The PDK used here is ASAP7 with modified .lib files: the timing, capacitance and power values were changed, while the .lef, .gds and wire RC files are unchanged. All results below are for the modified .lib, and differ from what the original PDK gives.

## src/rtl/mips_trace_buffer.sv

```systemverilog
// Execution-trace capture for single_cycle_mips: circular commit buffer, PC trigger, post-trigger window.
// Oldest-first combinational read port; capture state frozen in DONE until the next arm.
module mips_trace_buffer #(
  parameter int PC_WIDTH       = 10,
  parameter int INST_WIDTH     = 32,
  parameter int DATA_WIDTH     = 16,
  parameter int REG_ADDR_WIDTH = 4,
  parameter int DEPTH          = 16,
  parameter int POST_TRIG      = 8
) (
  input  logic                       clock,
  input  logic                       reset_n,
  input  logic [PC_WIDTH-1:0]        pc,
  input  logic [INST_WIDTH-1:0]      instruction,
  input  logic                       reg_write,
  input  logic [REG_ADDR_WIDTH-1:0]  write_reg,
  input  logic [DATA_WIDTH-1:0]      write_back,
  input  logic                       arm,
  input  logic                       abort,
  input  logic                       trig_en,
  input  logic [PC_WIDTH-1:0]        trig_pc,
  input  logic                       filter_wb,
  input  logic [$clog2(DEPTH)-1:0]   rd_index,
  output logic [PC_WIDTH-1:0]        rd_pc,
  output logic [INST_WIDTH-1:0]      rd_inst,
  output logic                       rd_wb_en,
  output logic [REG_ADDR_WIDTH-1:0]  rd_wb_reg,
  output logic [DATA_WIDTH-1:0]      rd_wb_data,
  output logic                       rd_valid,
  output logic [$clog2(DEPTH):0]     count,
  output logic [1:0]                 state,
  output logic                       triggered,
  output logic [$clog2(DEPTH)-1:0]   trig_pos
);

  localparam int AW = $clog2(DEPTH);
  localparam int EW = PC_WIDTH + INST_WIDTH + 1 + REG_ADDR_WIDTH + DATA_WIDTH;

  typedef enum logic [1:0] {
    S_IDLE  = 2'd0,
    S_ARMED = 2'd1,
    S_POST  = 2'd2,
    S_DONE  = 2'd3
  } state_t;

  state_t          r_state;
  state_t          w_state_nxt;
  logic [EW-1:0]   r_mem [DEPTH];
  logic [AW-1:0]   r_wr_ptr;
  logic [AW-1:0]   r_trig_slot;
  logic [AW-1:0]   r_post_left;
  logic [AW:0]     r_count;
  logic            r_triggered;

  logic            w_qual;
  logic            w_hit;
  logic            w_capture;
  logic            w_trig_take;
  logic [AW-1:0]   w_oldest;
  logic [AW-1:0]   w_rd_addr;
  logic [EW-1:0]   w_rd_entry;

  assign w_qual = !filter_wb || reg_write;
  assign w_hit  = trig_en && (pc == trig_pc);

  // arm outranks abort, and abort outranks a trigger hit
  always_comb begin
    w_state_nxt = r_state;
    w_capture   = 1'b0;
    w_trig_take = 1'b0;
    case (r_state)
      S_IDLE: begin
        if (arm) w_state_nxt = S_ARMED;
      end
      S_ARMED: begin
        if (arm) begin
          w_state_nxt = S_ARMED;
        end else if (abort) begin
          w_state_nxt = S_DONE;
        end else begin
          w_capture = w_qual || w_hit;
          if (w_hit) begin
            w_trig_take = 1'b1;
            w_state_nxt = (POST_TRIG == 0) ? S_DONE : S_POST;
          end
        end
      end
      S_POST: begin
        if (arm) begin
          w_state_nxt = S_ARMED;
        end else if (abort) begin
          w_state_nxt = S_DONE;
        end else if (w_qual) begin
          w_capture = 1'b1;
          if (r_post_left == AW'(1)) w_state_nxt = S_DONE;
        end
      end
      S_DONE: begin
        if (arm) w_state_nxt = S_ARMED;
      end
      default: w_state_nxt = S_IDLE;
    endcase
  end

  always_ff @(posedge clock) begin
    if (!reset_n) begin
      r_state     <= S_IDLE;
      r_count     <= '0;
      r_wr_ptr    <= '0;
      r_triggered <= 1'b0;
      r_trig_slot <= '0;
      r_post_left <= '0;
    end else begin
      r_state <= w_state_nxt;
      if (arm) begin
        r_count     <= '0;
        r_wr_ptr    <= '0;
        r_triggered <= 1'b0;
        r_trig_slot <= '0;
        r_post_left <= '0;
      end else if (w_capture) begin
        r_wr_ptr <= r_wr_ptr + AW'(1);
        if (r_count != (AW+1)'(DEPTH)) r_count <= r_count + (AW+1)'(1);
        if (w_trig_take) begin
          r_triggered <= 1'b1;
          r_trig_slot <= r_wr_ptr;
          r_post_left <= AW'(POST_TRIG);
        end else if (r_state == S_POST) begin
          r_post_left <= r_post_left - AW'(1);
        end
      end
    end
  end

  always_ff @(posedge clock) begin
    if (reset_n && w_capture)
      r_mem[r_wr_ptr] <= {pc, instruction, reg_write, write_reg, write_back};
  end

  // Until the buffer wraps, slot 0 holds the oldest entry; afterwards wr_ptr does
  assign w_oldest   = (r_count == (AW+1)'(DEPTH)) ? r_wr_ptr : '0;
  assign w_rd_addr  = w_oldest + rd_index;
  assign w_rd_entry = r_mem[w_rd_addr];

  assign {rd_pc, rd_inst, rd_wb_en, rd_wb_reg, rd_wb_data} = w_rd_entry;
  assign rd_valid  = ({1'b0, rd_index} < r_count);
  assign count     = r_count;
  assign state     = r_state;
  assign triggered = r_triggered;
  assign trig_pos  = r_triggered ? (r_trig_slot - w_oldest) : '0;

endmodule
```

## config.mk

```make
export PLATFORM = asap7
export DESIGN_NAME = mips_trace_buffer
export DESIGN_NICKNAME = d
export VERILOG_FILES = /design/src/rtl/mips_trace_buffer.sv
export SDC_FILE = /design/constraint.sdc
export NUM_CORES = 1
export LEC_CHECK = 0
export ABC_AREA = 1
export BUFFER_PORTS_ARGS = -buffer_cell BUFx2_ASAP7_75t_R
export CAP_MARGIN = 10
export CORE_MARGIN = 1.2
export CORE_UTILIZATION = 40
export CORNER = TC
export CTS_CLUSTER_SIZE = 16
export DETAILED_ROUTE_END_ITERATION = 10
export GPL_TIMING_DRIVEN = 0
export SLEW_MARGIN = 5
export SYNTH_ARGS = -nofsm -noshare
export SYNTH_HDL_FRONTEND = slang
export SYNTH_SLANG_ARGS = --single-unit
export TC_NLDM_LIB_FILES = /design/modified/asap7sc7p5t_AO_RVT_TT_nldm_211120.lib /design/modified/asap7sc7p5t_INVBUF_RVT_TT_nldm_220122.lib /design/modified/asap7sc7p5t_OA_RVT_TT_nldm_211120.lib /design/modified/asap7sc7p5t_SIMPLE_RVT_TT_nldm_211120.lib /design/modified/asap7sc7p5t_SEQ_RVT_TT_nldm_220123.lib
export TNS_END_PERCENT = 30
```

## constraint.sdc

```tcl
# times in ps, capacitances in fF
create_clock -name clock -period 1105 [get_ports clock]
set_input_delay 55.25 -clock clock [delete_from_list [all_inputs] [get_ports clock]]
set_output_delay 55.25 -clock clock [all_outputs]
set_load 1 [all_outputs]
```

## asap7_excerpts/config.mk

```make
# From asap7/config.mk (excerpt)
# The design's config.mk overrides what is set with ?=.
export DONT_USE_CELLS          = *x1p*_ASAP7* *xp*_ASAP7*
export DONT_USE_CELLS          += SDF* ICG*
export PLACE_DENSITY ?= 0.60
export MIN_ROUTING_LAYER       ?= M2
export MIN_CLK_ROUTING_LAYER   ?= M4
export MAX_ROUTING_LAYER       ?= M7
```

## asap7_excerpts/tech.lef

```lef
# From asap7/lef/asap7_tech_1x_201209.lef (excerpt)
LAYER M1
  TYPE ROUTING ;
  DIRECTION VERTICAL ;
  PITCH 0.036 ;
  WIDTH 0.018 ;
END M1
LAYER M2
  TYPE ROUTING ;
  DIRECTION HORIZONTAL ;
  WIDTH 0.018 ;
  PITCH 0.045 0.036 ;
END M2
LAYER M3
  TYPE ROUTING ;
  DIRECTION VERTICAL ;
  PITCH 0.036 ;
  WIDTH 0.018 ;
END M3
LAYER M4
  TYPE ROUTING ;
  DIRECTION HORIZONTAL ;
  PITCH 0.048 ;
  WIDTH 0.024 ;
END M4
LAYER M5
  TYPE ROUTING ;
  DIRECTION VERTICAL ;
  PITCH 0.048 ;
  WIDTH 0.024 ;
END M5
LAYER M6
  TYPE ROUTING ;
  DIRECTION HORIZONTAL ;
  PITCH 0.064 ;
  WIDTH 0.032 ;
END M6
LAYER M7
  TYPE ROUTING ;
  DIRECTION VERTICAL ;
  PITCH 0.064 ;
  WIDTH 0.032 ;
  TYPE ROUTING ;
  DIRECTION VERTICAL ;
END M7
# From asap7/lef/asap7sc7p5t_28_R_1x_220121a.lef (excerpt)
SITE asap7sc7p5t
  CLASS CORE ;
  SIZE 0.054 BY 0.270 ;
END asap7sc7p5t
```

## asap7_excerpts/setRC.tcl

```tcl
# From asap7/setRC.tcl (excerpt)
# Resistance in kohm and capacitance in fF, per um of wire. Final timing uses extracted values instead.
set_layer_rc -layer M2 -resistance 4.62311E-02 -capacitance 1.84542E-01
set_layer_rc -layer M3 -resistance 3.63251E-02 -capacitance 1.53955E-01
set_layer_rc -layer M4 -resistance 2.03083E-02 -capacitance 1.89434E-01
set_layer_rc -layer M5 -resistance 1.93005E-02 -capacitance 1.71593E-01
set_layer_rc -layer M6 -resistance 1.18619E-02 -capacitance 1.76146E-01
set_layer_rc -layer M7 -resistance 1.25311E-02 -capacitance 1.47030E-01
set_wire_rc -signal -resistance 3.23151E-02 -capacitance 1.73323E-01
set_wire_rc -clock -resistance 5.13971E-02 -capacitance 1.44549E-01
```

## asap7_excerpts/modified/cells.lib

```liberty
/* modified .lib (not the original values) */
/* An excerpt, not the whole library; the values are the modified ones that the flow read. Cells:
   for some kinds of gate, the type with the most instances after synthesis of the first run. Some
   cells of the worst setup path after layout of the first run are included. Some of that path's
   arcs have their delay table, with only the index points near the path's slews and loads. Further
   tables are examples, with their first few index points only. Units and nominal conditions, the
   same in each file, are given once. Everything else is left out. */
/* /design/modified/asap7sc7p5t_AO_RVT_TT_nldm_211120.lib (modified) */
library (asap7sc7p5t_AO_RVT_TT_nldm_211120) {
  delay_model : table_lookup;
  capacitive_load_unit (1,ff);
  leakage_power_unit : "1pW";
  time_unit : "1ps";
  voltage_unit : "1V";
  nom_voltage : 0.7;
  lu_table_template (delay_template_7x7_x1) {
    variable_1 : input_net_transition;
    variable_2 : total_output_net_capacitance;
  }
  cell (AOI21x1_ASAP7_75t_R) {
    area : 0.11664;
    leakage_power () {
      value : 100.298;
    }
    pin (Y) {
      direction : output;
      function : "(!A1 * !B) + (!A2 * !B)";
      timing () {
        related_pin : "A1";
        timing_sense : negative_unate;
        timing_type : combinational;
        cell_rise (delay_template_7x7_x1) {
          index_1 ("5, 10, 20");
          index_2 ("0.36, 0.72, 1.44");
          values ( \
            "12.5827, 14.9358, 19.4573", \
            "14.5033, 16.8341, 21.3827", \
            "17.369, 20.1749, 25.2295" \
          );
        }
      }
    }
    pin (A1) {
      direction : input;
      capacitance : 0.734263;
    }
    pin (A2) {
      direction : input;
      capacitance : 0.635771;
    }
    pin (B) {
      direction : input;
      capacitance : 0.748684;
    }
  }
}
/* /design/modified/asap7sc7p5t_INVBUF_RVT_TT_nldm_220122.lib (modified) */
library (asap7sc7p5t_INVBUF_RVT_TT_nldm_211120) {
  lu_table_template (delay_template_7x7_x1) {
    variable_1 : input_net_transition;
    variable_2 : total_output_net_capacitance;
  }
  cell (BUFx2_ASAP7_75t_R) {
    area : 0.0729;
    leakage_power () {
      value : 81.8556;
    }
    pin (Y) {
      direction : output;
      function : "A";
    }
    pin (A) {
      direction : input;
      capacitance : 0.528936;
    }
  }
  cell (BUFx3_ASAP7_75t_R) {
    area : 0.08748;
    pin (Y) {
      direction : output;
      function : "A";
      timing () {
        related_pin : "A";
        timing_sense : positive_unate;
        timing_type : combinational;
        cell_rise (delay_template_7x7_x1) {
          index_1 ("80, 160, 320");
          index_2 ("11.52, 23.04, 46.08");
          values ( \
            "83.0597, 109.974, 163.29", \
            "100.252, 127.073, 180.577", \
            "122.926, 149.565, 202.755" \
          );
        }
      }
    }
    pin (A) {
      direction : input;
      capacitance : 0.623294;
    }
  }
  cell (INVx1_ASAP7_75t_R) {
    area : 0.04374;
    leakage_power () {
      value : 40.927;
    }
    pin (Y) {
      direction : output;
      function : "!A";
      timing () {
        related_pin : "A";
        timing_sense : negative_unate;
        timing_type : combinational;
        cell_rise (delay_template_7x7_x1) {
          index_1 ("5, 10");
          index_2 ("0.72, 1.44");
          values ( \
            "7.18344, 10.2349", \
            "9.04733, 12.0805" \
          );
        }
      }
    }
    pin (A) {
      direction : input;
      capacitance : 0.619928;
    }
  }
}
/* /design/modified/asap7sc7p5t_OA_RVT_TT_nldm_211120.lib (modified) */
library (asap7sc7p5t_OA_RVT_TT_nldm_211120) {
  lu_table_template (delay_template_7x7_x1) {
    variable_1 : input_net_transition;
    variable_2 : total_output_net_capacitance;
  }
  power_lut_template (power_template_7x7_x1) {
    variable_1 : input_transition_time;
    variable_2 : total_output_net_capacitance;
  }
  cell (OAI21x1_ASAP7_75t_R) {
    area : 0.11664;
    leakage_power () {
      value : 144.288;
    }
    pin (Y) {
      direction : output;
      function : "(!A1 * !A2) + (!B)";
      timing () {
        related_pin : "A2";
        timing_sense : negative_unate;
        timing_type : combinational;
        cell_rise (delay_template_7x7_x1) {
          index_1 ("20, 40");
          index_2 ("5.76, 11.52, 23.04");
          values ( \
            "42.2222, 69.8177, 125.18", \
            "48.8496, 76.6734, 131.94" \
          );
        }
        cell_fall (delay_template_7x7_x1) {
          index_1 ("10, 20, 40");
          index_2 ("0.72, 1.44");
          values ( \
            "11.3465, 13.9598", \
            "13.7877, 16.7376", \
            "17.437, 21.0005" \
          );
        }
      }
      internal_power () {
        related_pin : "B";
        when : "(!A1 * A2)";
        rise_power (power_template_7x7_x1) {
          index_1 ("5, 10");
          index_2 ("0.72, 1.44");
          values ( \
            "0.455621, 0.460515", \
            "0.44235, 0.451213" \
          );
        }
      }
    }
    pin (A1) {
      direction : input;
      capacitance : 1.0679;
    }
    pin (A2) {
      direction : input;
      capacitance : 0.914397;
    }
    pin (B) {
      direction : input;
      capacitance : 1.20066;
    }
  }
}
/* /design/modified/asap7sc7p5t_SIMPLE_RVT_TT_nldm_211120.lib (modified) */
library (asap7sc7p5t_SIMPLE_RVT_TT_nldm_211120) {
  lu_table_template (delay_template_7x7_x1) {
    variable_1 : input_net_transition;
    variable_2 : total_output_net_capacitance;
  }
  power_lut_template (power_template_7x7_x1) {
    variable_1 : input_transition_time;
    variable_2 : total_output_net_capacitance;
  }
  cell (AND2x2_ASAP7_75t_R) {
    area : 0.08748;
    leakage_power () {
      value : 128.816;
    }
    pin (Y) {
      direction : output;
      function : "(A * B)";
      internal_power () {
        related_pin : "B";
        rise_power (power_template_7x7_x1) {
          index_1 ("5, 10, 20");
          index_2 ("1.44, 2.88, 5.76");
          values ( \
            "0.213618, 0.223289, 0.233192", \
            "0.209492, 0.219057, 0.229187", \
            "0.20206, 0.207611, 0.216445" \
          );
        }
      }
    }
    pin (A) {
      direction : input;
      capacitance : 0.386661;
    }
    pin (B) {
      direction : input;
      capacitance : 0.421058;
    }
  }
  cell (AND3x1_ASAP7_75t_R) {
    area : 0.08748;
    pin (Y) {
      direction : output;
      function : "(A * B * C)";
      timing () {
        related_pin : "C";
        timing_sense : positive_unate;
        timing_type : combinational;
        cell_rise (delay_template_7x7_x1) {
          index_1 ("80, 160");
          index_2 ("0.72, 1.44");
          values ( \
            "34.0498, 38.0322", \
            "40.4717, 44.6622" \
          );
        }
      }
    }
    pin (A) {
      direction : input;
      capacitance : 0.471804;
    }
    pin (B) {
      direction : input;
      capacitance : 0.442412;
    }
    pin (C) {
      direction : input;
      capacitance : 0.441832;
    }
  }
  cell (FAx1_ASAP7_75t_R) {
    area : 0.20412;
    leakage_power () {
      value : 212.189;
    }
    pin (CON) {
      direction : output;
      function : "(!A * !B) + (!A * !CI) + (!B * !CI)";
      timing () {
        related_pin : "A";
        timing_sense : negative_unate;
        timing_type : combinational;
        cell_rise (delay_template_7x7_x1) {
          index_1 ("5, 10, 20");
          index_2 ("0.72, 1.44, 2.88");
          values ( \
            "32.4469, 41.9651, 60.8974", \
            "35.1497, 44.7587, 63.6677", \
            "39.9858, 49.5828, 68.5672" \
          );
        }
      }
    }
    pin (SN) {
      direction : output;
      function : "(A * B * !CI) + (A * !B * CI) + (!A * B * CI) + (!A * !B * !CI)";
    }
    pin (A) {
      direction : input;
      capacitance : 1.33368;
    }
    pin (B) {
      direction : input;
      capacitance : 1.4576;
    }
    pin (CI) {
      direction : input;
      capacitance : 1.09096;
    }
  }
  cell (NAND2x1_ASAP7_75t_R) {
    area : 0.08748;
    leakage_power () {
      value : 52.0042;
    }
    pin (Y) {
      direction : output;
      function : "(!A) + (!B)";
      timing () {
        related_pin : "B";
        timing_sense : negative_unate;
        timing_type : combinational;
        cell_fall (delay_template_7x7_x1) {
          index_1 ("10, 20, 40");
          index_2 ("0.72, 1.44, 2.88");
          values ( \
            "12.3785, 15.6172, 21.91", \
            "15.528, 19.9254, 26.9735", \
            "19.6136, 25.6868, 35.214" \
          );
        }
      }
    }
    pin (A) {
      direction : input;
      capacitance : 0.950576;
    }
    pin (B) {
      direction : input;
      capacitance : 0.950718;
    }
  }
  cell (NOR2x1_ASAP7_75t_R) {
    area : 0.08748;
    leakage_power () {
      value : 41.852;
    }
    pin (Y) {
      direction : output;
      function : "(!A * !B)";
      timing () {
        related_pin : "A";
        timing_sense : negative_unate;
        timing_type : combinational;
        cell_rise (delay_template_7x7_x1) {
          index_1 ("5, 10, 20");
          index_2 ("0.72, 1.44, 2.88");
          values ( \
            "17.4728, 22.7547, 33.1603", \
            "20.3035, 25.6272, 36.0868", \
            "24.7979, 30.7217, 41.2375" \
          );
        }
      }
    }
    pin (A) {
      direction : input;
      capacitance : 0.75102;
    }
    pin (B) {
      direction : input;
      capacitance : 0.762885;
    }
  }
  cell (XOR2x2_ASAP7_75t_R) {
    area : 0.16038;
    leakage_power () {
      value : 165.114;
    }
    pin (Y) {
      direction : output;
      function : "(A * !B) + (!A * B)";
      timing () {
        related_pin : "A";
        timing_sense : positive_unate;
        timing_type : combinational;
        when : "!B";
        cell_rise (delay_template_7x7_x1) {
          index_1 ("5, 10, 20");
          index_2 ("1.44, 2.88, 5.76");
          values ( \
            "29.1166, 34.0547, 42.5177", \
            "30.6414, 35.5761, 44.0389", \
            "33.4686, 38.3803, 46.8137" \
          );
        }
      }
    }
    pin (A) {
      direction : input;
      capacitance : 0.84717;
    }
    pin (B) {
      direction : input;
      capacitance : 0.894269;
    }
  }
}
/* /design/modified/asap7sc7p5t_SEQ_RVT_TT_nldm_220123.lib (modified) */
library (asap7sc7p5t_SEQ_RVT_TT_nldm_220123) {
  lu_table_template (delay_template_7x7) {
    variable_1 : input_net_transition;
    variable_2 : total_output_net_capacitance;
  }
  power_lut_template (passive_power_template_7x1) {
    variable_1 : input_transition_time;
  }
  cell (DFFHQNx1_ASAP7_75t_R) {
    area : 0.2916;
    leakage_power () {
      value : 110.274;
    }
    pin (QN) {
      direction : output;
      function : "IQN";
      timing () {
        related_pin : "CLK";
        timing_sense : non_unate;
        timing_type : rising_edge;
        cell_rise (delay_template_7x7) {
          index_1 ("20, 40");
          index_2 ("1.44, 2.88");
          values ( \
            "86.2591, 98.3236", \
            "94.4716, 106.545" \
          );
        }
      }
    }
    pin (CLK) {
      direction : input;
      capacitance : 0.403526;
      internal_power () {
        when : "(!D * !QN)";
        fall_power (passive_power_template_7x1) {
          index_1 ("5, 10, 20");
          values ( \
            "0.407424, 0.404988, 0.400799" \
          );
        }
      }
    }
    pin (D) {
      direction : input;
      capacitance : 0.474999;
    }
    ff (IQN,IQNN) {
      clocked_on : "CLK";
      next_state : "!D";
    }
  }
}
```

# results with the modified .lib
# Use of the excerpt's cells after synthesis of the first run
[synth_cell_usage]
columns = ["lib_cell", "count", "total_area_um2"]
rows = [
  ["OAI21x1", 1772, 206.686],
  ["INVx1", 1741, 76.151],
  ["AND2x2", 1084, 94.828],
  ["DFFHQNx1", 1028, 299.765],
  ["BUFx2", 776, 56.570],
  ["AND3x1", 597, 52.226],
  ["AOI21x1", 386, 45.023],
  ["BUFx3", 71, 6.211],
  ["NAND2x1", 15, 1.312],
  ["NOR2x1", 14, 1.225],
  ["XOR2x2", 5, 0.802],
  ["FAx1", 4, 0.816],
  ["other types (17)", 1186, 127.458],
  ["total", 8679, 969.074],
]

# Cell delays on the worst setup path of the routed design of the first run
# Extracted parasitics: loads include the wires, and delays are computed at the effective capacitance, not at the whole load.
[layout_path_start]
path_type = "register to output"
launch_clk_at_ps = 188.0
[layout_path_arcs]
columns = ["lib_cell", "arc", "edges", "wire_delay_in_ps", "input_slew_ps", "fanout", "load_cap_fF", "cell_delay_ps", "out_arrival_ps"]
rows = [
  ["DFFHQNx1", "CLK to QN", "rise to rise", 0.0, 24.6, 2, 1.54, 89.0, 277.0],
  ["AND3x1", "A to Y", "rise to rise", 0.1, 38.8, 5, 3.26, 43.2, 320.3],
  ["NAND2x1", "B to Y", "rise to fall", 0.4, 36.2, 2, 2.30, 29.9, 350.7],
  ["OAI21x1", "A2 to Y", "fall to rise", 0.1, 36.3, 6, 8.09, 57.4, 408.2],
  ["BUFx3", "A to Y", "rise to rise", 3.0, 101.4, 10, 23.51, 109.8, 521.0],
  ["BUFx2", "A to Y", "rise to rise", 16.7, 147.0, 10, 22.17, 146.5, 684.1],
  ["BUFx2", "A to Y", "rise to rise", 10.5, 192.1, 10, 14.01, 127.1, 821.8],
  ["AND3x1", "C to Y", "rise to rise", 6.8, 125.1, 1, 1.11, 39.9, 868.5],
  ["OAI21x1", "A2 to Y", "rise to fall", 0.1, 18.2, 1, 0.54, 12.6, 881.2],
  ["AND3x1", "A to Y", "fall to fall", 0.0, 31.4, 1, 1.92, 26.4, 907.6],
  ["OAI22x1", "B2 to Y", "fall to rise", 0.2, 18.6, 1, 2.00, 26.6, 934.4],
  ["BUFx2", "A to Y", "rise to rise", 0.6, 40.0, 1, 1.15, 47.1, 982.1],
]
[layout_path_end]
arrival_ps = 982.3
required_time_ps = 1049.8
slack_ps = 67.5

# results with the modified .lib
==> results by group, run 1 <==
Run status
  – Status: finished clean

Floorplanning
  – # rows: 181
  – Core area: 2401 um^2
  – Initial Util: 0.4035
  – # IOs: 159
  – Die ar.: 2665 um^2
  – Die height: 51.62 um
  – Die Wd: 51.62 um

Synth
  – Synthesized Nets: 8766
  – Netlist cell types: 29
  – Synthesized cell area: 969.1 um^2
  – Cell count after synthesis: 8679
  – Synth top cells by count: OAI21x1, INVx1, AND2x2
  – YS warnings: 1
  – Most common cell in the synthesized netlist: OAI21x1
  – Async SR Flop Fraction: 0
  – Synth top area share: 0.3093
  – Average cell area after synthesis: 0.1117 um^2
  – Main synth FF type: DFFHQNx1
  – Seq/Total Area, Yosys: 0.3093
  – Synth area leader: DFFHQNx1
  – Synthesis-stage register bit count: 1028
  – Synth area leaders: DFFHQNx1, OAI21x1, AND4x1

STA
  – Worst Max-Slew Pin Slew: 271.6 ps
  – PnR worst setup slack: 67.50 ps
  – Final Skew: 18.12 ps
  – Final period util: 0.9389
  – RSZ-0062 raised after global routing: no
  – Setup Viol. Count Final: 0
  – Count of pins over their slew limit: 0
  – Fmax: 963.9 MHz
  – Final worst path period need: 1038 ps
  – Slew margin rel.: 0.1514
  – Hold Vio Cnt, Final: 0

Place
  – Dpl ws: -374.9 ps
  – Placed cell count: 9292
  – Post-DP Area: 994.1 um^2
  – DP HPWL: 27.92 mm
  – Final Wtd Congestion: 0.6400
  – # port buffers: 158

Route
  – Vias: 82370
  – Routed WL: 37.49 mm
  – Avg WL per Cell: 3.933 um
  – DRC viols: 0
  – Starting DRT DRC Count: 1439
  – Vias/cell: 8.642
  – 1st-pass router iterations: 4
  – Antenna-violating nets left: 0

Critical path
  – Family with the most delay on the worst path: buffers and inverters
  – CP peak stage delay: 146 ps
  – R2R Setup Slk: 318 ps
  – Critical path cell sequence: AND3x1, NAND2x1, OAI21x1, BUFx3, BUFx2, BUFx2, AND3x1, OAI21x1, AND3x1, OAI22x1, BUFx2
  – CP required: 1050 ps
  – Setup crit start kind: register
  – Critical Path AT: 982 ps
  – Slowest-stage cell, CP: BUFx2
  – CP Capture Type: output pin
  – Crit path kind: reg -> out
  – Worst path bufs/invs: 4
  – Max FO, Critical Path: 10

CTS
  – CTS tree: built
  – Max H-tree Level: 3
  – Worst-path clk slew: 25 ps
  – Clock Path Buffers: 3
  – CTS sink cnt: 1028
  – Number of CTS-inserted buffers: 74
  – Root Buffer: BUFx16f
  – Clk Latency, worst-skew pair: 188 ps

Pwr
  – Worst VDD drop: 1.261 mV
  – Tot Pwr: 2.220 mW
  – Pwr/cell area: 2126 nW/um^2
  – LEAKAGE: 768.6 nW

Hold path
  – Worst min path class: in -> reg

Global routing
  – Largest net degree at the start of global routing: 17
  – GR Overflow Total: 0
  – Vias in the first global route: 67480
  – First-pass GRT wire length: 49.74 mm
  – Gr usage total: 0.1624

Layout
  – Share of cells above drive strength 1: 0.2678
  – Post-route cell area: 1044 um^2
  – Antenna Cells: 0
  – Final #Nets: 9158
  – Finished Layout Cells: 9531
  – Syn-to-layout area delta: 7.724%

Flow run
  – Max-Cap Viols: 0
## through the flow
step / setup TNS (ps) / util / hold slack, ps
floorplan: 0 / - / 82.78
global placement: -18911 / 0.4138 / 85.82
detailed placement: -18991 / 0.4140 / 86.38
CTS: 0 / 0.4348 / 0.7109
global route: 0 / 0.4347 / 11.67
finish: 0 / 0.4347 / 15.41
## worst reg2reg max path: cells and delay by family (launching register included)
family / cells / stage delay, ps
simple gates: 2 / 99
compound gates: 1 / 43
buf+inv: 4 / 512
flops: 1 / 107
## registers in the layout, summed over array words and instances (netlist names)
register	count
count	5
r_mem	1008
r_post_left	4
r_trig_slot	4
r_wr_ptr	4
state	2
triggered	1
## where the power goes
part / internal, mW / switching [mW] / leakage (nW)
Clock: 0.629 / 0.399 / 34.0
Combinational: 0.155 / 0.206 / 630
Sequential: 0.807 / 0.0226 / 105
Total: 1.59 / 0.628 / 769
## cell usage in the layout, fill, tap and decap left out, types with 4 or more instances in the layout
| cell | instances |
|---|---|
| AOI21x1 | 386 |
| BUFx24 | 72 |
| AND2x2 | 1084 |
| AOI22x1 | 5 |
| INVx2 | 6 |
| NAND2x2 | 5 |
| AND4x1 | 1009 |
| FAx1 | 4 |
| BUFx12f | 22 |
| BUFx6f | 38 |
| BUFx2 | 1037 |
| BUFx3 | 100 |
| AND3x1 | 597 |
| DFFHQNx1 | 1027 |
| BUFx4f | 14 |
| OA21x2 | 11 |
| INVx1 | 1738 |
| AO21x1 | 12 |
| NOR2x1 | 14 |
| NAND2x1 | 15 |
| BUFx16f | 9 |
| XOR2x2 | 5 |
| OAI22x1 | 63 |
| BUFx5 | 12 |
| XNOR2x2 | 4 |
| OAI21x1 | 1772 |
## logic make-up after synthesis
group	synth area share
and+or+nand+nor	0.2618
buffers and inverters	0.1539
AOI/OAI and AO/OA	0.2726
DFF	0.3093
xor gates and xnor gates	0.001489
adders and majority gates	0.0008425
## repair_timing
| item | CTS | global route |
|---|---|---|
| gates resized for setup | 104 | 0 |
| pin swaps | 1 | 1 |
| endpoints found under the hold margin | 397 | 0 |
| hold buffers | 138 | 0 |
| gates cloned | 4 | 0 |
| setup buffers | 19 | 0 |
| endpoints found under the setup margin | 63 | 63 |
## cell type report
| type | count | area [um^2] |
|---|---|---|
| inverter | 1748 | 76.75 |
| timing repair inverter | 1 | 0.08748 |
| tap | 453 | 13.21 |
| clock buffer | 82 | 34.55 |
| clock inverter | 1 | 0.3208 |
| sequential | 1028 | 299.8 |
| multi-input combinational | 4993 | 520.3 |
| fill | 12590 | 1358 |
| timing repair buffer | 319 | 24.09 |
| buffer | 906 | 74.81 |
## routing by layer
metal	global-route usage	up-vias	wire (um)
M7	0.001652	-	48
M6	0.0005497	12	69
M5	0.03641	43	1367
M4	0.08390	800	5828
M3	0.3167	6727	17110
M2	0.3576	45690	13060
M1	-	29100	-
## worst paths after layout
check	cells after the start	end	startpoint
worst max-delay path	11	rd_pc[8]	count[1]$_SDFFE_PP0P_
worst max register to register	7	r_mem[6][7]$_DFFE_PP_	r_wr_ptr[2]$_SDFFE_PP0P_
worst min register to register	1	r_trig_slot[3]$_SDFFE_PP0P_	r_trig_slot[3]$_SDFFE_PP0P_
worst min-delay path	6	r_post_left[0]$_SDFFE_PP0P_	filter_wb
Power figures use the tool's default switching activity.
==> run 2, diff against run 1 <==
Clock period 1105 ps to 910 ps, I/O delays scaled along.
# results with the modified .lib
==> results by group, run 2 (synthesized netlist as in run 1, its figures left out) <==
Floorplanning
  – # IOs: 159 (unchanged)
  – Die height: 51.62 um (unchanged)
  – # rows: 181 (unchanged)
  – Initial Util: 0.4035 (unchanged)
  – Die ar.: 2665 um^2 (unchanged)
  – Core area: 2401 um^2 (unchanged)
  – Die Wd: 51.62 um (unchanged)

Critical path
  – CP Capture Type: output pin
  – R2R Path Start: r_wr_ptr[2]$_SDFFE_PP0P_
  – Setup crit start kind: register
  – Crit. Startpoint: count[4]$_SDFFE_PP0P_
  – CP required: 865 ps (-185 ps)
  – Max FO, Critical Path: 10 (unchanged)
  – Crit path kind: reg -> out
  – Critical Path AT: 982 ps (about the same)

Layout
  – Finished Layout Cells: 9594 (+0.66%)
  – Final Util: 0.4380 (+0.003303)
  – Most common cell after layout, fill and taps aside: OAI21x1
  – Reg area: 299.8 um^2 (unchanged)
  – Share of cells above drive strength 1: 0.2732 (+0.005375)
  – Fillers: 12590 (-0.016%)
  – Commonest cells after routing, fill and taps aside: OAI21x1, INVx1, AND2x2, DFFHQNx1, BUFx2
  – Final #Nets: 9222 (+0.70%)
  – Max reg flops: 1008 (unchanged)
  – Antenna Cells: 0 (unchanged)
  – Multi-input logic area: 520.4 um^2 (about the same)
  – Top reg by flops: r_mem
  – Syn-to-layout area delta: 8.543%
  – Post-route cell area: 1052 um^2 (+0.76%)

Place
  – DP HPWL: 27.85 mm (-0.24%)
  – # port buffers: 158 (unchanged)
  – Post-DP Area: 994.2 um^2 (about the same)
  – Placed cell count: 9293 (+0.011%)
  – Final Wtd Congestion: 0.6348 (-0.81%)
  – Dpl ws: -479.1 ps (-104.2 ps)

Pwr
  – Worst VDD drop: 1.794 mV (+42%)
  – Pwr/cell area: 2539 nW/um^2 (+19%)
  – Tot Pwr: 2.671 mW (+20%)
  – Sw Ratio: 0.2861 (+0.003199)
  – Net Switching: 0.7641 mW (+22%)
  – LEAKAGE: 777.0 nW (+1.1%)
  – Clk pwr share: 0.455 (-0.008)
  – Int Pwr: 1.906 mW (+20%)
  – Logic pwr share: 0.168 (+0.005)
  – Reg power frac: 0.377 (+0.003)

Route
  – Avg WL per Cell: 3.924 um (-0.23%)
  – Vias/cell: 8.616 (-0.30%)
  – 1st-pass router iterations: 5 (+1)
  – Vias: 82660 (+0.36%)
  – Routed WL: 37.65 mm (+0.43%)
  – Starting DRT DRC Count: 1505 (+4.6%)
  – DRC viols: 0 (unchanged)
  – Antenna-violating nets left: 0 (unchanged)

CTS
  – CTS tree: built
  – Number of CTS-inserted buffers: 74 (unchanged)
  – Worst-path clk slew: 24 ps (about the same)
  – Max H-tree Level: 3 (unchanged)
  – Clk Latency, worst-skew pair: 188 ps (about the same)
  – Clock Path Buffers: 3 (unchanged)
  – CTS sink cnt: 1028 (unchanged)
  – Root Buffer: BUFx16f

Global routing
  – Vias in the first global route: 67580 (+0.15%)
  – Gr usage total: 0.1625 (about the same)
  – First-pass GRT wire length: 49.85 mm (+0.23%)
  – Largest net degree at the start of global routing: 17 (unchanged)
  – GR Overflow Total: 0 (unchanged)

STA
  – Slew margin rel.: 0.2053 (+0.05389)
  – Worst Max-Slew Pin Slew: 254.3 ps (-17.25 ps)
  – PnR worst setup slack: -117.3 ps (-184.8 ps)
  – Fmax: 973.5 MHz
  – RSZ-0062 raised after global routing: yes
  – Final worst path period need: 1027 ps
  – Final period util: 1.129
  – Count of pins over their slew limit: 0 (unchanged)
  – Hold Vio Cnt, Final: 0 (unchanged)
  – Final Skew: 16.24 ps (-1.882 ps)
  – Setup Viol. Count Final: 63 (+63)

Hold path
  – Worst min path class: in -> reg
  – Hold Startpoint: instruction[2]

Run status
  – Status: finished with violations
  – Failing checks: negative setup slack

Flow run
  – Max-Cap Viols: 0 (unchanged)
run 2: path summary, 6_finish.rpt:
kind,to,slack (ps),depth (start not counted)
max,rd_wb_reg[0],-117,13
min,r_mem[7][23]$_DFFE_PP_,19,7
max reg2reg,r_mem[6][6]$_DFFE_PP_,89,9
min reg2reg,r_trig_slot[3]$_SDFFE_PP0P_,88,1
run 2: layout make-up:
type,count,share of cell area
clock buffers,79,0.03141
multi-input cells,4992,0.4947
inverters,1748,0.07305
clock inverters,3,0.0003604
flip-flops and latches,1028,0.2850
well taps,453,0.01256
repair buffers,383,0.02914
plain buffers,908,0.07374
run 2: layer usage:
metal	wire length (um)	track usage	part of all wire	vias to the layer above
M1	-	-	-	29230
M2	13370	0.3655	0.36	46050
M3	17280	0.3177	0.46	6590
M4	5405	0.07108	0.14	753
M5	1461	0.03922	0.039	40
M6	102	0.003321	0.0027	6
M7	25	0.0005783	0.00066	-
run 2: repair_timing:
action,in CTS,in global routing
pin swaps,6,7
endpoints found under the setup margin,63,63
setup buffers,27,6
endpoints found under the hold margin,399,0
resized for setup,167,58
gates cloned,3,3
hold buffers,181,0
run 2: through the flow:
step           setup TNS [ps]  hold WS (ps)
2_1_floorplan               0         73.69
3_3_place_gp           -29531         85.38
3_5_place_dp           -28964         87.25
4_1_cts                 -8742        0.2878
5_1_grt                 -7865         10.89
6_report                -6060         18.79
run 2: worst max-delay path, stage by stage (launching register included):
cell and delay, ps:
DFFHQNx1 89, INVx1 19, AND2x4 25, BUFx3 32, NAND2x1 30, OAI21x1 44
BUFx3 99, NAND2x2 139, BUFx2 117, AND2x2 38, OAI21x1 24, OAI21x1 29
OAI22x1 27, BUFx3 43
run 2: power by group through the flow:
stage / Combinational, mW / Clock [mW] / Sequential (mW)
floorplan: 0.313 / 0 / 1.04
finish: 0.449 / 1.21 / 1.01
CTS: 0.437 / 1.21 / 1.01
global placement: 0.417 / 0 / 1.05
detailed placement: 0.419 / 0 / 1.05
global route: 0.460 / 1.25 / 1.01
==> run 3, diff against run 2 <==
Settings changed: GPL_TIMING_DRIVEN 0 to unset.
# results with the modified .lib
==> results by group, run 3 (synthesized netlist as in run 1, its figures left out) <==
Run status
  – Status: finished with violations
  – Failing checks: max-slew violations, negative setup slack

Route
  – 1st-pass router iterations: 4 (-1)
  – Vias/cell: 8.276 (-3.9%)
  – Vias: 73310 (-11%)
  – DR WL M4: 2.426 mm (-55%)
  – Starting DRT DRC Count: 1181 (-22%)
  – Routed length on M2: 10.58 mm (-21%)
  – M3 routed WL: 12.73 mm (-26%)
  – Routed WL: 26.08 mm (-31%)
  – Avg WL per Cell: 2.944 um (-25%)
  – Antenna-violating nets left: 0 (unchanged)
  – DRC viols: 0 (unchanged)

Layout
  – Most common cell after layout, fill and taps aside: OAI21x1
  – Syn-to-layout area delta: 4.193%
  – Commonest cells after routing, fill and taps aside: OAI21x1, INVx1, AND2x2, DFFHQNx1, AND4x1
  – Final #Nets: 8484 (-8.0%)
  – Fillers: 11570 (-8.1%)
  – Share of cells above drive strength 1: 0.2100 (-0.06317)
  – Final Util: 0.4205 (-0.01755)
  – Max reg flops: 1008 (unchanged)
  – Post-route cell area: 1010 um^2 (-4.0%)
  – Top reg by flops: r_mem
  – Antenna Cells: 0 (unchanged)
  – Finished Layout Cells: 8858 (-7.7%)

Critical path
  – CP peak stage delay: 136 ps (-3 ps)
  – Family with the most delay on the worst path: buffers and inverters
  – Max FO, Critical Path: 151 (+141)
  – Setup crit start kind: register
  – CP Capture Type: output pin
  – Critical path cell sequence: INVx1, AND2x4, AND3x4, AND2x4, INVx8, BUFx24, BUFx12f, AOI21x1, OAI21x1, INVx1, OAI21x1, OAI22x1, BUFx3
  – CP required: 865 ps (about the same)
  – Slowest-stage cell, CP: BUFx12f
  – Crit path kind: reg -> out
  – Critical Path AT: 900 ps (-82 ps)
  – Worst path bufs/invs: 6 (+1)

CTS
  – Root Buffer: BUFx16f
  – Clk Latency, worst-skew pair: 185 ps (-3 ps)
  – CTS sink cnt: 1028 (unchanged)
  – CTS tree: built
  – Number of CTS-inserted buffers: 74 (unchanged)
  – Max H-tree Level: 3 (unchanged)
  – Worst-path clk slew: 24 ps (about the same)
  – Clock Path Buffers: 3 (unchanged)

Floorplanning
  – Die height: 51.62 um (unchanged)
  – Die ar.: 2665 um^2 (unchanged)
  – Initial Util: 0.4035 (unchanged)
  – Core area: 2401 um^2 (unchanged)
  – # IOs: 159 (unchanged)
  – Die Wd: 51.62 um (unchanged)
  – # rows: 181 (unchanged)

STA
  – Final worst path period need: 945.5 ps (-81.79 ps)
  – Fmax: 1058 MHz (+8.7%)
  – Final Skew: 19.34 ps (+3.107 ps)
  – Worst Max-Slew Pin Slew: 337.0 ps (+82.73 ps)
  – Count of pins over their slew limit: 56 (+56)
  – Final setup TNS: -419.9 ps (+5640 ps)
  – Hold Vio Cnt, Final: 0 (unchanged)
  – Slew margin rel.: -0.05325 (-0.2585)
  – Setup Viol. Count Final: 42 (-33%)
  – Final period util: 1.039 (-0.08988)
  – PnR worst setup slack: -35.49 ps (+81.79 ps)
  – RSZ-0062 raised after global routing: yes

Hold path
  – Worst min path class: in -> reg

Global routing
  – Largest net degree at the start of global routing: 193 (+176)
  – Gr usage total: 0.1133 (-0.04920)
  – GR Layer Usage M4: 0.01984 (-0.05124)
  – Routing usage on M3: 0.2344 (-0.08323)
  – M2 Track Usage GR: 0.2809 (-0.08461)
  – Vias in the first global route: 63870 (-5.5%)
  – GR Overflow Total: 0 (unchanged)
  – Gr busiest metal: M2
  – First-pass GRT wire length: 38.27 mm (-23%)

Pwr
  – Worst VDD drop: 1.827 mV (+1.8%)
  – Pwr/cell area: 2597 nW/um^2 (+2.3%)
  – Tot Pwr: 2.622 mW (-1.8%)
  – LEAKAGE: 743.7 nW (-4.3%)

Place
  – # port buffers: 158 (unchanged)
  – Placed cell count: 8555 (-7.9%)
  – Final Wtd Congestion: 0.5452 (-14%)
  – Post-DP Area: 948.8 um^2 (-4.6%)
  – DP HPWL: 13.57 mm (-51%)

Flow run
  – Max-Cap Viols: 0 (unchanged)
==> run 3: cell count changes in the layout (fill, tap and decap cells not counted), moves of 9 or more <==
cell and delta:
BUFx16f +9, BUFx4f -12, BUFx24 +17, BUFx6f +39
BUFx2 -746, BUFx3 -44
==> run 3: final timing paths <==
check | from | cells past startpoint | slack (ps) | end
worst max-delay path | count[4]$_SDFFE_PP0P_ | 13 | -35 | rd_inst[11]
worst min-delay path | instruction[0] | 6 | 23 | r_mem[7][21]$_DFFE_PP_
worst max register to register | state[0]$_SDFFE_PN0P_ | 10 | 170 | r_mem[3][11]$_DFFE_PP_
worst min register to register | r_trig_slot[3]$_SDFFE_PP0P_ | 1 | 89 | r_trig_slot[3]$_SDFFE_PP0P_
==> run 3: what timing repair did <==
item                        CTS  global route
pin swaps                     5            14
setup buffers                20            20
hold buffers                152             0
setup endpoints to repair    63            63
cloned                       21             7
hold endpoints to repair   1028             0
resized for setup           134            44
==> run 3: cell type report <==
class,count,area [um^2],share of cell area
inverter,1748,77.74,0.07699
multi-input combinational,4992,520.5,0.5155
timing repair buffer,550,64.27,0.06365
timing repair inverter,3,0.2916,0.0002888
clock buffer,78,32.57,0.03226
sequential,1028,299.8,0.2969
tap,453,13.21,0.01308
clock inverter,6,1.356,0.001343
==> run 3: routing by layer <==
metal | vias to the layer above | share of wire
M2 | 41170 | 0.41
M4 | 266 | 0.093
M3 | 4117 | 0.49
M5 | 0 | 0.013
M1 | 27760 | -
M6 | 0 | 0
M7 | - | 0
==> run 3: through the flow <==
step / hold slack [ps] / setup slack [ps]
final: 22.94 / -35.49
after global routing: 17.76 / -57.10
after CTS: 0.6456 / -30.86
after detailed placement: 88.07 / 70.33
after global placement: 86.46 / 71.47
after floorplan: 73.69 / 7.656
==> run 3: tightest hold or removal path, cell delays in order <==
cell and delay (ps):
BUFx2 27, BUFx2 40, INVx1 48, AND4x1 42, INVx1 7, AND2x2 18
==> run 3: power breakdown <==
group / switching (mW) / internal [mW]
Sequential: 0.0262 / 0.980
Combinational: 0.214 / 0.194
Clock: 0.483 / 0.725
Total: 0.723 / 1.90
